[src/rtl/flag_status_reg_pkg.sv]
// Shared ALU definitions: opcodes, condition codes, holding-FSM states and the flag bundle.
package flag_status_reg_pkg;

  localparam logic [3:0] OP_ADD = 4'b0000;
  localparam logic [3:0] OP_SUB = 4'b0001;

  typedef enum logic [3:0] {
    CC_EQ = 4'd0,
    CC_NE = 4'd1,
    CC_CS = 4'd2,
    CC_CC = 4'd3,
    CC_MI = 4'd4,
    CC_PL = 4'd5,
    CC_VS = 4'd6,
    CC_VC = 4'd7,
    CC_HI = 4'd8,
    CC_LS = 4'd9,
    CC_GE = 4'd10,
    CC_LT = 4'd11,
    CC_GT = 4'd12,
    CC_LE = 4'd13,
    CC_AL = 4'd14,
    CC_NV = 4'd15
  } cond_e;

  typedef enum logic {
    ST_EMPTY = 1'b0,
    ST_FULL  = 1'b1
  } state_e;

  typedef struct packed {
    logic n;
    logic z;
    logic c;
    logic v;
  } flags_t;

  function automatic logic is_arith(input logic [3:0] op);
    return (op == OP_ADD) || (op == OP_SUB);
  endfunction

endpackage

[src/rtl/flag_status_reg_if.sv]
// Bundle of the ALU-beat handshake, flag consumer handshake and sticky-overflow signals.
interface flag_status_reg_if #(
  parameter int SIZE  = 4,
  parameter int CNT_W = 8
) ();

  logic             in_valid;
  logic             in_ready;
  logic [3:0]       alu_select;
  logic [SIZE-1:0]  result;
  logic             flag_c;
  logic             flag_v;
  logic             out_valid;
  logic             out_ready;
  logic [3:0]       flags_q;
  logic [3:0]       cond_sel;
  logic             cond_true;
  logic             sticky_v;
  logic             clr_sticky;
  logic [CNT_W-1:0] ovf_count;

  modport master (
    output in_valid, alu_select, result, flag_c, flag_v, out_ready, cond_sel, clr_sticky,
    input  in_ready, out_valid, flags_q, cond_true, sticky_v, ovf_count
  );

  modport slave (
    input  in_valid, alu_select, result, flag_c, flag_v, out_ready, cond_sel, clr_sticky,
    output in_ready, out_valid, flags_q, cond_true, sticky_v, ovf_count
  );

endinterface

[src/rtl/flag_status_reg_cond_eval.sv]
// Combinational condition-code evaluator over a held {N,Z,C,V} bundle.
module cond_eval
  import flag_status_reg_pkg::*;
(
  input  flags_t     flags,
  input  logic [3:0] cond_sel,
  output logic       cond_true
);

  always_comb begin
    cond_true = 1'b0;
    case (cond_e'(cond_sel))
      CC_EQ: cond_true = flags.z;
      CC_NE: cond_true = !flags.z;
      CC_CS: cond_true = flags.c;
      CC_CC: cond_true = !flags.c;
      CC_MI: cond_true = flags.n;
      CC_PL: cond_true = !flags.n;
      CC_VS: cond_true = flags.v;
      CC_VC: cond_true = !flags.v;
      CC_HI: cond_true = flags.c && !flags.z;
      CC_LS: cond_true = !flags.c || flags.z;
      CC_GE: cond_true = (flags.n == flags.v);
      CC_LT: cond_true = (flags.n != flags.v);
      CC_GT: cond_true = !flags.z && (flags.n == flags.v);
      CC_LE: cond_true = flags.z || (flags.n != flags.v);
      CC_AL: cond_true = 1'b1;
      CC_NV: cond_true = 1'b0;
    endcase
  end

endmodule

[src/rtl/flag_status_reg.sv]
// One-deep flag holding register with condition evaluation and a saturating sticky-overflow counter.
module flag_status_reg
  import flag_status_reg_pkg::*;
#(
  parameter int SIZE  = 4,
  parameter int CNT_W = 8
) (
  input  logic             clk,
  input  logic             rst,
  flag_status_reg_if.slave bus
);

  localparam logic [CNT_W-1:0] CNT_MAX = {CNT_W{1'b1}};
  localparam logic [CNT_W-1:0] CNT_ONE = {{(CNT_W-1){1'b0}}, 1'b1};

  state_e           state_reg, state_next;
  flags_t           flags_reg;
  logic             sticky_reg;
  logic [CNT_W-1:0] cnt_reg;

  logic   in_ready;
  logic   out_valid;
  logic   load;
  logic   arith;
  logic   count_beat;
  flags_t beat_flags;

  assign arith      = is_arith(bus.alu_select);
  assign beat_flags = '{n: bus.result[SIZE-1],
                        z: (bus.result == '0),
                        c: arith && bus.flag_c,
                        v: arith && bus.flag_v};
  assign count_beat = bus.in_valid && in_ready && arith && bus.flag_v;

  always_comb begin
    state_next = state_reg;
    in_ready   = 1'b1;
    out_valid  = 1'b0;
    load       = 1'b0;
    case (state_reg)
      ST_EMPTY: begin
        if (bus.in_valid) begin
          load       = 1'b1;
          state_next = ST_FULL;
        end
      end
      ST_FULL: begin
        out_valid = 1'b1;
        in_ready  = bus.out_ready;
        if (bus.in_valid && bus.out_ready) begin
          load = 1'b1;
        end else if (bus.out_ready) begin
          state_next = ST_EMPTY;
        end
      end
      default: state_next = ST_EMPTY;
    endcase
  end

  always_ff @(posedge clk or posedge rst) begin
    if (rst) begin
      state_reg <= ST_EMPTY;
      flags_reg <= '0;
    end else begin
      state_reg <= state_next;
      if (load) begin
        flags_reg <= beat_flags;
      end
    end
  end

  // A counting beat takes priority over a simultaneous clear, restarting the count at one.
  always_ff @(posedge clk or posedge rst) begin
    if (rst) begin
      sticky_reg <= 1'b0;
      cnt_reg    <= '0;
    end else if (count_beat) begin
      sticky_reg <= 1'b1;
      if (bus.clr_sticky) begin
        cnt_reg <= CNT_ONE;
      end else if (cnt_reg != CNT_MAX) begin
        cnt_reg <= cnt_reg + CNT_ONE;
      end
    end else if (bus.clr_sticky) begin
      sticky_reg <= 1'b0;
      cnt_reg    <= '0;
    end
  end

  cond_eval u_cond_eval (
    .flags     (flags_reg),
    .cond_sel  (bus.cond_sel),
    .cond_true (bus.cond_true)
  );

  assign bus.in_ready  = in_ready;
  assign bus.out_valid = out_valid;
  assign bus.flags_q   = flags_reg;
  assign bus.sticky_v  = sticky_reg;
  assign bus.ovf_count = cnt_reg;

endmodule

[src/flat_wrapper.sv]
// flat-port wrapper written by rule: the top's interface ports become plain ports
module flag_status_reg_flat import flag_status_reg_pkg::*;
#(
  parameter int SIZE  = 4,
  parameter int CNT_W = 8
)
  (clk, rst, bus_in_valid, bus_alu_select, bus_result, bus_flag_c, bus_flag_v, bus_out_ready, bus_cond_sel, bus_clr_sticky, bus_in_ready, bus_out_valid, bus_flags_q, bus_cond_true, bus_sticky_v, bus_ovf_count);
  flag_status_reg_if #(.SIZE(SIZE), .CNT_W(CNT_W)) bus_i ();
  input  logic clk;
  input  logic rst;
  input wire logic [$bits(bus_i.in_valid)-1:0] bus_in_valid;
  input wire logic [$bits(bus_i.alu_select)-1:0] bus_alu_select;
  input wire logic [$bits(bus_i.result)-1:0] bus_result;
  input wire logic [$bits(bus_i.flag_c)-1:0] bus_flag_c;
  input wire logic [$bits(bus_i.flag_v)-1:0] bus_flag_v;
  input wire logic [$bits(bus_i.out_ready)-1:0] bus_out_ready;
  input wire logic [$bits(bus_i.cond_sel)-1:0] bus_cond_sel;
  input wire logic [$bits(bus_i.clr_sticky)-1:0] bus_clr_sticky;
  output wire logic [$bits(bus_i.in_ready)-1:0] bus_in_ready;
  output wire logic [$bits(bus_i.out_valid)-1:0] bus_out_valid;
  output wire logic [$bits(bus_i.flags_q)-1:0] bus_flags_q;
  output wire logic [$bits(bus_i.cond_true)-1:0] bus_cond_true;
  output wire logic [$bits(bus_i.sticky_v)-1:0] bus_sticky_v;
  output wire logic [$bits(bus_i.ovf_count)-1:0] bus_ovf_count;
  assign bus_i.in_valid = bus_in_valid;
  assign bus_i.alu_select = bus_alu_select;
  assign bus_i.result = bus_result;
  assign bus_i.flag_c = bus_flag_c;
  assign bus_i.flag_v = bus_flag_v;
  assign bus_i.out_ready = bus_out_ready;
  assign bus_i.cond_sel = bus_cond_sel;
  assign bus_i.clr_sticky = bus_clr_sticky;
  assign bus_in_ready = bus_i.in_ready;
  assign bus_out_valid = bus_i.out_valid;
  assign bus_flags_q = bus_i.flags_q;
  assign bus_cond_true = bus_i.cond_true;
  assign bus_sticky_v = bus_i.sticky_v;
  assign bus_ovf_count = bus_i.ovf_count;
  flag_status_reg #(.SIZE(SIZE), .CNT_W(CNT_W)) u_core (.clk(clk), .rst(rst), .bus(bus_i));
endmodule
[config.mk]
export PLATFORM = asap7
export DESIGN_NAME = flag_status_reg_flat
export DESIGN_NICKNAME = d
export VERILOG_FILES = /design/src/rtl/flag_status_reg_pkg.sv /design/src/rtl/flag_status_reg_if.sv /design/src/rtl/flag_status_reg_cond_eval.sv /design/src/rtl/flag_status_reg.sv /design/src/flat_wrapper.sv
export SDC_FILE = /design/constraint.sdc
export NUM_CORES = 1
export LEC_CHECK = 0
export BUFFER_PORTS_ARGS = -buffer_cell BUFx3_ASAP7_75t_R
export CAP_MARGIN = 20
export CORE_MARGIN = 2.5
export CORE_UTILIZATION = 46
export CORNER = WC
export CTS_CLUSTER_SIZE = 28
export DETAILED_ROUTE_END_ITERATION = 12
export GPL_ROUTABILITY_DRIVEN = 1
export PLACE_DENSITY_LB_ADDON = 0.3
export SYNTH_ARGS = -nofsm -noshare
export SYNTH_HDL_FRONTEND = slang
export SYNTH_HIERARCHICAL = 1
export SYNTH_MINIMUM_KEEP_SIZE = 0
export SYNTH_SLANG_ARGS = --single-unit
[constraint.sdc]
# times in ps, capacitances in fF
create_clock -name clk -period 340 [get_ports clk]
set_input_delay 34 -clock clk [delete_from_list [all_inputs] [get_ports clk]]
set_output_delay 34 -clock clk [all_outputs]
set_load 5 [all_outputs]
==> results of run 1 <==
==> layout make-up <==
class                           instances  share of cell area (%)
Tie cell                               14                    2.98
Clock buffer                            4                    1.91
Sequential cell                        14                    25.8
Inverter                               24                    5.32
Multi-Input combinational cell         69                    37.3
Timing Repair Buffer                   51                    21.3
Tap cell                               38                    5.39
==> cell usage after synthesis <==
master / number / share of area, %
NOR2x2: 1 / 1.0
OR4x1: 4 / 2.8
AND2x2: 4 / 2.4
OA21x2: 4 / 2.8
AO211x2: 1 / 1.6
AND5x1: 2 / 1.6
DFFASRHQNx1: 14 / 37
NAND2x1: 3 / 1.8
OR2x2: 4 / 2.4
NOR3x1: 2 / 2.2
OR3x1: 11 / 6.7
INVx1: 23 / 7.0
OA211x2: 1 / 0.81
XNOR2x1: 2 / 2.4
NOR2x1: 3 / 1.8
XOR2x2: 2 / 2.2
BUFx3: 1 / 0.61
INVx2: 1 / 0.41
AO221x1: 1 / 1.0
AND3x2: 2 / 1.4
AND3x1: 5 / 3.0
BUFx2: 1 / 0.51
OR5x1: 2 / 1.6
BUFx6f: 1 / 1.0
AO32x1: 1 / 0.81
AO31x2: 2 / 3.2
AOI211x1: 1 / 1.2
AO21x1: 4 / 2.4
OAI21x1: 7 / 5.7
TIEHIx1: 1 / 0.30
==> what timing repair did <==
action	in CTS	in global routing
setup endpoints to repair	8	9
hold endpoints to repair	3	0
gates resized for setup	3	2
hold buffers	4	0
setup buffers	1	0
pin swaps	6	1
==> logic make-up (layout without fill, tap and decap cells) <==
family / after synthesis / in the layout
other: 1 / 14
AO/OA/AOI/OAI: 22 / 22
XOR/XNOR: 4 / 4
buffers and inverters: 27 / 79
AND/OR/NAND/NOR: 43 / 43
flip-flops: 14 / 14
==> per-layer routing <==
layer | track usage, % | wire length (um) | up-vias
M1 | - | - | 488
M2 | 7.16 | 112 | 659
M3 | 7.86 | 180 | 95
M4 | 3.19 | 57 | 18
M5 | 0.544 | 8 | 0
M6 | 0 | 0 | 0
M7 | 0 | 0 | -
==> through the flow <==
stage / hold WS, ps / setup TNS (ps) / total power (uW) / cell area [um^2]
2_1_floorplan: 25.0 / -144 / 42.0 / 15.0
3_3_place_gp: 57.0 / -56.2 / 51.2 / 19.6
3_5_place_dp: 57.1 / -94.4 / 51.7 / 19.6
4_1_cts: 3.41 / -163 / 80.7 / 20.5
5_1_grt: 2.39 / -226 / 83.3 / 20.6
6_report: 4.07 / -152 / 80.8 / 20.6
==> power by group through the flow <==
stage	Sequential, uW	Clock [uW]	Combinational (uW)
floorplan	25.7	0	16.3
global placement	25.6	0	25.6
detailed placement	25.7	0	26.0
CTS	24.9	27.6	28.1
global route	25.0	29.0	29.3
finish	24.9	27.7	28.2
==> final timing paths <==
| check | endpoint | start | cells past startpoint | slack, ps |
|---|---|---|---|---|
| worst min-delay path | u_core/state_reg | bus_out_ready | 3 | 4 |
| worst max-delay path | bus_cond_true | u_core/bus.flags_q[3] | 7 | -99 |
| max in group asynchronous | u_core/bus.ovf_count[2] | rst | 2 | 293 |
| worst max register to register | u_core/bus.ovf_count[5] | u_core/bus.ovf_count[4] | 4 | -14 |
| worst min register to register | u_core/bus.sticky_v | u_core/bus.sticky_v | 2 | 103 |
| min in group asynchronous | u_core/bus.ovf_count[6] | rst | 2 | 5 |
==> critical path, cell delays in order, from the launching register on <==
cell and delay [ps]:
DFFASRHQNx1 99, INVx2 26, XNOR2x1 41, OR3x1 32
AOI211x1 24, OR3x1 51, AO211x2 38, BUFx6f 30
==> metrics.csv, run 1 <==
stage,metric,value,unit
route,count_of_antenna_violating_nets_left_after_detailed_routing,0,
critical_path,endpoint_kind,output port,
cells_and_area,diodes,0,
die,die_width,10.6,um
synthesis,synth_comb_area_leader,simple AND/OR/NAND/NOR gates,
timing,fin_skew,4.30,ps
cts,cts_tree,built,
route,drt_pre_antenna_iters,2,
power_and_ir_drop,seq_power_share,30.8,%
cells_and_area,layout.cells.most_common_list,"BUFx3, INVx1, BUFx2, DFFASRHQNx1, TIEHIx1",
power_and_ir_drop,p_switching,27.9,uW
power_and_ir_drop,netSwitchingFraction,34.6,%
cts,cts_root_buf,BUFx2,
critical_path,worstPathRequired,306,ps
synthesis,synth-xor-area-share,4.66,%
cells_and_area,drive_gt1_share,44.9,%
synthesis,post_synthesis_instance_area,14.4,um^2
route,vias,1260,
timing,timing.final.crit_period,439,ps
placed_design,numPlacedInstances,205,
cts,ctsHtreeMaxLevel,1,
synthesis,synth_simple_gate_area_share,29.0,%
placed_design,placement.io_buffers,33,
power_and_ir_drop,powerDensity,3930,mW/mm^2
die,placeable_area,28.3,um^2
timing,maxSlewHeadroom,43.4,%
status,violations_in_the_final_reports,setup timing,
timing,setup_ws,-98.5,ps
synthesis,synth_compound_gate_area_share,19.7,%
cells_and_area,final_core_utilization,72.8,%
cells_and_area,area_growth,42.9,%
synthesis,avgSynthCellArea,0.130,um^2
cells_and_area,layout.cells.non_filler,214,
route,wirelength,358,um
power_and_ir_drop,power.share.clock,34.3,%
critical_path,worstSetupStartpointType,flop,
status,outcome,finished with violations,
global_route,first_global_vias,1175,
placed_design,place.gp.congestion,0.490,
cts,cts_inserted_buffers,3,
die,core.rowCount,19,
power_and_ir_drop,worst_ir_drop_vdd,2370,uV
cts,clock_sinks,14,
timing,report.final.slew_viol_count,0,
global_route,gr-total-overflow,0,
timing,final_min_period_over_clock_period,129,%
placed_design,hpwl,306,um
cells_and_area,sequential_cell_area,5.31,um^2
route,avgViaCountPerCell,5.89,
critical_path,critPathArrivalTime,405,ps
synthesis,ys_seq_area_share,36.9,%
power_and_ir_drop,power.share.combinational,34.9,%
synthesis,post_synth_num_cell_types,30,
timing,worst_margin_slew,181,ps
power_and_ir_drop,leakage,0.244,uW
synthesis,synth.yosys.warnings,34,
cts,clockBufferDepth,2,
min_path,hold_path.class,primary input to flop,
synthesis,synthesis.instances,111,
timing,maxClockFrequency,2.28,GHz
route,dr.first_iter.drc_count,6,
global_route,global_route_wire_length_before_repair,568,um
flow_run,max_cap_viol_count,0,
cells_and_area,largest_reg_flops,8,
timing,finalSetupViolations,7,
cells_and_area,nets,196,
power_and_ir_drop,intPower,52.6,uW
die,design.die.area,112,um^2
cells_and_area,layout_commonest_cell,BUFx3,
die,die_y,10.6,um
die,start_util,50.9,%
timing,unrepaired_setup_endpoints_after_global_routing,true,
global_route,globalRouteTotalUtil,3.85,%
cts,clkLatencyLatePin,63,ps
placed_design,pre_cts_slack,-26.7,ps
route,routed_wire_length_per_instance,1.67,um
critical_path,worstSetupPathType,flop to output port,
route,detail_route.drc_violations,0,
cells_and_area,multi_input_area,7.67,um^2
critical_path,cp_max_fo,3,
synthesis,synth.ff_latch_count,14,
timing,final-hold-violation-count,0,
global_route,largest_net_degree_at_the_start_of_global_routing,15,
synthesis,synthAdderAreaFrac,0,%
cts,clock_pin_slew_on_the_worst_setup_and_hold_paths,42,ps
die,boundaryPins,35,
cells_and_area,num-fill-cells,150,
(Power assumes the default switching activity.)
==> run 2: changes to the inputs <==
RECOVER_POWER = 50   (was default)
==> metrics.csv, run 2 (synthesis gave the netlist of run 1 again) <==
stage,metric,value,unit,change
status,outcome,finished with violations,,
status,violations_in_the_final_reports,setup timing,,
route,detail_route.drc_violations,0,,unchanged
power_and_ir_drop,leakage,0.242,uW,-0.61%
critical_path,cp_max_fo,3,,unchanged
timing,timing.final.crit_period,439,ps,unchanged
global_route,gr-total-overflow,0,,unchanged
route,routed_wire_length_per_instance,1.67,um,unchanged
power_and_ir_drop,design_power_total,80.7,uW,-0.11%
route,drt-m2-wl,112,um,unchanged
timing,finalSetupViolations,7,,unchanged
global_route,first_global_vias,1175,,unchanged
cts,clkLatencyLatePin,63,ps,about the same
global_route,largest_net_degree_at_the_start_of_global_routing,15,,unchanged
global_route,globalRouteTotalUtil,3.85,%,unchanged
timing,maxClockFrequency,2.28,GHz,unchanged
die,start_util,50.9,%,unchanged
die,placeable_area,28.3,um^2,unchanged
cells_and_area,layout_commonest_cell,BUFx3,,
min_path,hold_depth,3,,unchanged
critical_path,worstSetupStartpointType,flop,,
cts,cts_root_buf,BUFx2,,
cells_and_area,nets,196,,unchanged
cells_and_area,num-fill-cells,152,,+1.3%
route,vias,1260,,unchanged
route,drt_pre_antenna_iters,2,,unchanged
power_and_ir_drop,worst_ir_drop_vdd,2370,uV,about the same
timing,final_min_period_over_clock_period,129,%,unchanged
cells_and_area,layout.cells.most_common_list,"BUFx3, INVx1, BUFx2, DFFASRHQNx1, TIEHIx1",,
placed_design,place.gp.congestion,0.490,,unchanged
timing,worst_margin_slew,181,ps,+0.00418 ps
cts,clock_sinks,14,,unchanged
cts,clockBufferDepth,2,,unchanged
critical_path,worst-r2r-setup-slack,-14,ps,about the same
timing,maxSlewHeadroom,43.4,%,about the same
flow_run,max_cap_viol_count,0,,unchanged
critical_path,worstSetupPathType,flop to output port,,
die,die_y,10.6,um,unchanged
timing,unrepaired_setup_endpoints_after_global_routing,true,,
critical_path,critPathArrivalTime,405,ps,about the same
route,dr.first_iter.drc_count,6,,unchanged
placed_design,placement.io_buffers,33,,unchanged
die,design.die.area,112,um^2,unchanged
min_path,hold_path.class,primary input to flop,,
timing,final-hold-violation-count,0,,unchanged
timing,fin_skew,4.30,ps,+0.000150 ps
global_route,global_route_wire_length_before_repair,568,um,unchanged
timing,setup_ws,-98.5,ps,unchanged
critical_path,endpoint_kind,output port,,
cells_and_area,largest_reg_flops,8,,unchanged
cts,cts_inserted_buffers,3,,unchanged
placed_design,hpwl,306,um,unchanged
timing,report.final.slew_viol_count,0,,unchanged
route,routed-wl-m4,57,um,unchanged
critical_path,r2r_cells,4,,unchanged
route,wl_m3,180,um,unchanged
cts,ctsHtreeMaxLevel,1,,unchanged
route,avgViaCountPerCell,5.89,,unchanged
cells_and_area,diodes,0,,unchanged
die,die_width,10.6,um,unchanged
cells_and_area,area_growth,42.7,%,
power_and_ir_drop,powerDensity,3930,mW/mm^2,about the same
die,boundaryPins,35,,unchanged
route,route.top_layer_used,M5,,
route,wirelength,358,um,unchanged
critical_path,worstPathRequired,306,ps,about the same
cts,cts_tree,built,,
cells_and_area,drive_gt1_share,44.9,%,unchanged
die,core.rowCount,19,,unchanged
timing,tns,-152,ps,+0.00100 ps
route,count_of_antenna_violating_nets_left_after_detailed_routing,0,,unchanged
cts,clock_pin_slew_on_the_worst_setup_and_hold_paths,42,ps,about the same
run 2: cell types whose count changed in the layout (fill, tap and decap cells not counted):
| cell | previous run | this run |
|---|---|---|
| BUFx2 | 17 | 19 |
| BUFx3 | 35 | 33 |
run 2: metal layers:
| metal | GRT usage, % | vias up |
|---|---|---|
| M7 | 0 | - |
| M6 | 0 | 0 |
| M5 | 0.544 | 0 |
| M4 | 3.19 | 18 |
| M3 | 7.86 | 95 |
| M2 | 7.16 | 659 |
| M1 | - | 488 |
run 2: power breakdown:
part	internal (uW)	leakage (uW)	switching [uW]	total, uW
logic	13.5	0.209	14.4	28.1
registers	24.3	0.0272	0.637	24.9
clock network	14.8	0.00613	12.9	27.7
total	52.6	0.242	27.9	80.7
run 2: critical path, stage by stage, from the launching register on:
cell and delay [ps]:
DFFASRHQNx1 99, INVx2 26, XNOR2x1 41, OR3x1 32
AOI211x1 24, OR3x1 51, AO211x2 38, BUFx6f 30
run 2: cell type report:
cell class | instances | area (um^2) | area share [%]
Tap cell | 38 | 1.11 | 5.40
Timing Repair Buffer | 51 | 4.34 | 21.2
Multi-Input combinational cell | 69 | 7.67 | 37.4
Tie cell | 14 | 0.612 | 2.98
Clock buffer | 4 | 0.394 | 1.92
Sequential cell | 14 | 5.31 | 25.9
Inverter | 24 | 1.09 | 5.33
run 2: final timing paths:
kind                                    startpoint                 endpoint
setup / recovery             u_core/bus.flags_q[3]            bus_cond_true
hold / removal                       bus_out_ready         u_core/state_reg
setup reg to reg           u_core/bus.ovf_count[4]  u_core/bus.ovf_count[5]
hold reg to reg                u_core/bus.sticky_v      u_core/bus.sticky_v
max in group asynchronous                      rst  u_core/bus.ovf_count[2]
min in group asynchronous                      rst  u_core/bus.ovf_count[6]
run 2: through the flow:
step           area (um^2)  utilization, %  setup WS, ps  hold slack, ps  instances
5_1_grt               20.5            72.7          -113            2.39        214
3_5_place_dp          19.6            69.5         -26.7            57.1        205
6_report              20.5            72.7         -98.5            4.07        214
2_1_floorplan         15.0               -         -33.8            25.0        124
3_3_place_gp          19.6            69.5         -17.5            57.0        205
4_1_cts               20.5            72.7         -97.3            3.41        214
run 2: what timing repair did:
action                                  4_1_cts  5_1_grt
cloned                                        0        0
hold buffers                                  4        0
setup buffers                                 1        0
endpoints found under the hold margin         3        0
pin swaps                                     6        1
endpoints found under the setup margin        8        9
resized for setup                             3        2
==> run 3: changes to the inputs <==
MAX_ROUTING_LAYER = M5   (was default)
PLACE_DENSITY = 0.76   (was default)
PLACE_DENSITY_LB_ADDON = default   (was 0.3)
RECOVER_POWER = default   (was 50)
==> metrics.csv, run 3 (synthesis gave the netlist of run 1 again) <==
stage,metric,value,unit,change
cts,clkLatencyLatePin,62,ps,about the same
route,drt-m2-wl,113,um,+0.89%
cells_and_area,layout_commonest_cell,BUFx3,,
cells_and_area,finalInstanceArea,20.3,um^2,-0.92%
timing,maxClockFrequency,2.32,GHz,+1.8%
route,avgViaCountPerCell,5.70,,-3.2%
route,routed_wire_length_per_instance,1.61,um,-3.6%
critical_path,worstPathCellList,"INVx2, XNOR2x1, OR3x1, AOI211x1, OR3x1, AO211x2, BUFx6f",,
flow_run,max_cap_viol_count,0,,unchanged
min_path,hold_start,bus_result[2],,
critical_path,worstSetupStartpointType,flop,,
cells_and_area,nets,195,,-0.51%
timing,fin_skew,5.44,ps,+1.14 ps
critical_path,crit-reg2reg-launch,u_core/bus.ovf_count[4],,
placed_design,place.gp.congestion,0.527,,+7.5%
critical_path,critical-path-slowest-cell,DFFASRHQNx1,,
cts,clock_pin_slew_on_the_worst_setup_and_hold_paths,35,ps,-7 ps
critical_path,crit_end,bus_cond_true,,
cells_and_area,drive_gt1_share,44.8,%,-0.059 points
global_route,global_route_wire_length_before_repair,536,um,-5.6%
timing,setup_ws,-90.7,ps,+7.76 ps
placed_design,pre_cts_slack,-25.6,ps,+1.13 ps
power_and_ir_drop,design_power_total,70.6,uW,-13%
route,detail_route.drc_violations,0,,unchanged
cells_and_area,final_core_utilization,72.0,%,-0.67 points
die,die_width,10.6,um,unchanged
route,wirelength,342,um,-4.5%
route,vias,1208,,-4.1%
die,placeable_area,28.3,um^2,unchanged
cts,clock_sinks,14,,unchanged
global_route,gr-total-overflow,0,,unchanged
status,outcome,finished with violations,,
timing,finalSetupViolations,6,,-1
route,drt_pre_antenna_iters,3,,+1
timing,unrepaired_setup_endpoints_after_global_routing,true,,
critical_path,worstSetupPathType,flop to output port,,
critical_path,critPathArrivalTime,397,ps,-8 ps
timing,report.final.slew_viol_count,0,,unchanged
cts,ctsHtreeMaxLevel,1,,unchanged
placed_design,numPlacedInstances,204,,-0.49%
critical_path,timing.rr.end,u_core/bus.ovf_count[5],,
critical_path,r2r_cells,4,,unchanged
critical_path,worst-r2r-setup-slack,-16,ps,about the same
timing,timing.final.crit_period,431,ps,-7.76 ps
power_and_ir_drop,leakage,0.237,uW,-2.2%
cells_and_area,layout.cells.most_common_list,"BUFx3, INVx1, BUFx2, DFFASRHQNx1, TIEHIx1",,
cells_and_area,layout.cells.non_filler,212,,-0.93%
placed_design,placement.cell_area,19.6,um^2,-0.37%
timing,final-hold-violation-count,0,,unchanged
route,route.top_layer_used,M5,,
critical_path,critPathMostFrequentCell,OR3x1,,
critical_path,startpoint,u_core/bus.flags_q[3],,
route,routed-wl-m4,54,um,-5.3%
min_path,hold_path.class,primary input to flop,,
cts,clockBufferDepth,2,,unchanged
die,boundaryPins,35,,unchanged
route,dr.first_iter.drc_count,19,,+13
cts,cts_tree,built,,
die,design.die.area,112,um^2,unchanged
critical_path,cp_max_fo,3,,unchanged
critical_path,worstPathRequired,306,ps,about the same
route,wl_m3,160,um,-11%
global_route,globalRouteTotalUtil,4.73,%,+0.88 points
cells_and_area,largest_reg_flops,8,,unchanged
cts,cts_inserted_buffers,3,,unchanged
placed_design,placement.io_buffers,33,,unchanged
cts,cts_root_buf,BUFx2,,
global_route,largest_net_degree_at_the_start_of_global_routing,15,,unchanged
critical_path,endpoint_kind,output port,,
die,die_y,10.6,um,unchanged
timing,final_min_period_over_clock_period,127,%,-2.3 points
power_and_ir_drop,worst_ir_drop_vdd,3030,uV,+28%
critical_path,worst_path_largest_cell_delay,97,ps,-2 ps
die,core.rowCount,19,,unchanged
cells_and_area,diodes,0,,unchanged
power_and_ir_drop,powerDensity,3470,mW/mm^2,-12%
die,start_util,50.9,%,unchanged
status,violations_in_the_final_reports,setup timing,,
timing,worst_margin_slew,186,ps,+4.84 ps
critical_path,timing.critical_path.buf_inv,2,,unchanged
critical_path,cpLargestDelayFamily,flip-flops,,
global_route,first_global_vias,1138,,-3.1%
critical_path,timing.critical_path.depth,7,,unchanged
cells_and_area,area_growth,41.3,%,
placed_design,hpwl,299,um,-2.4%
timing,maxSlewHeadroom,41.9,%,-1.5 points
route,count_of_antenna_violating_nets_left_after_detailed_routing,0,,unchanged
run 3: cell types whose count changed in the layout (fill, tap and decap cells not counted), sizes merged:
cell / delta
BUF: -2
run 3: worst min-delay path by stage:
stage / end / depth (start not counted)
floorplan: u_core/bus.ovf_count[7] / 1
CTS: u_core/bus.flags_q[2] / 3
global placement: u_core/bus.ovf_count[7] / 2
finish: u_core/bus.flags_q[2] / 3
global route: u_core/bus.flags_q[2] / 3
detailed placement: u_core/bus.ovf_count[7] / 2
run 3: layout make-up:
| cell class | instances | area [um^2] |
|---|---|---|
| sequential | 14 | 5.31 |
| clock buffer | 3 | 0.219 |
| inverter | 24 | 1.09 |
| fill | 153 | 7.92 |
| tie | 14 | 0.612 |
| multi-input combinational | 69 | 7.80 |
| timing repair buffer | 50 | 4.20 |
| tap | 38 | 1.11 |
run 3: repair_timing:
action,CTS,global route
pin swaps,8,4
hold endpoints to repair,2,0
gates cloned,0,0
setup buffers,1,2
hold buffers,2,0
endpoints found under the setup margin,4,8
gates resized for setup,3,1
run 3: per-layer routing:
layer / GRT usage (%) / vias to the layer above
M6: - / 0
M4: 3.12 / 18
M2: 6.79 / 636
M1: - / 483
M7: - / -
M3: 6.99 / 71
M5: 0.943 / 0
run 3: worst reg2reg max path, stage by stage (launching register included):
cell	delay, ps
DFFASRHQNx1	97
OR5x1	85
OR4x1	78
NAND2x1	25
AND3x2	43
run 3: metrics by stage:
| step | TNS, ps | hold slack, ps |
|---|---|---|
| 4_1_cts | -157 | 1.66 |
| 2_1_floorplan | -144 | 25.0 |
| 3_5_place_dp | -88.8 | 57.6 |
| 6_report | -147 | 1.55 |
| 5_1_grt | -208 | 0.865 |
| 3_3_place_gp | -79.4 | 56.8 |
run 3: power breakdown:
group	switching (uW)	leakage [uW]	internal, uW
sequential	0.642	0.0272	24.3
combinational	14.0	0.207	12.9
clock	11.5	0.00283	7.10
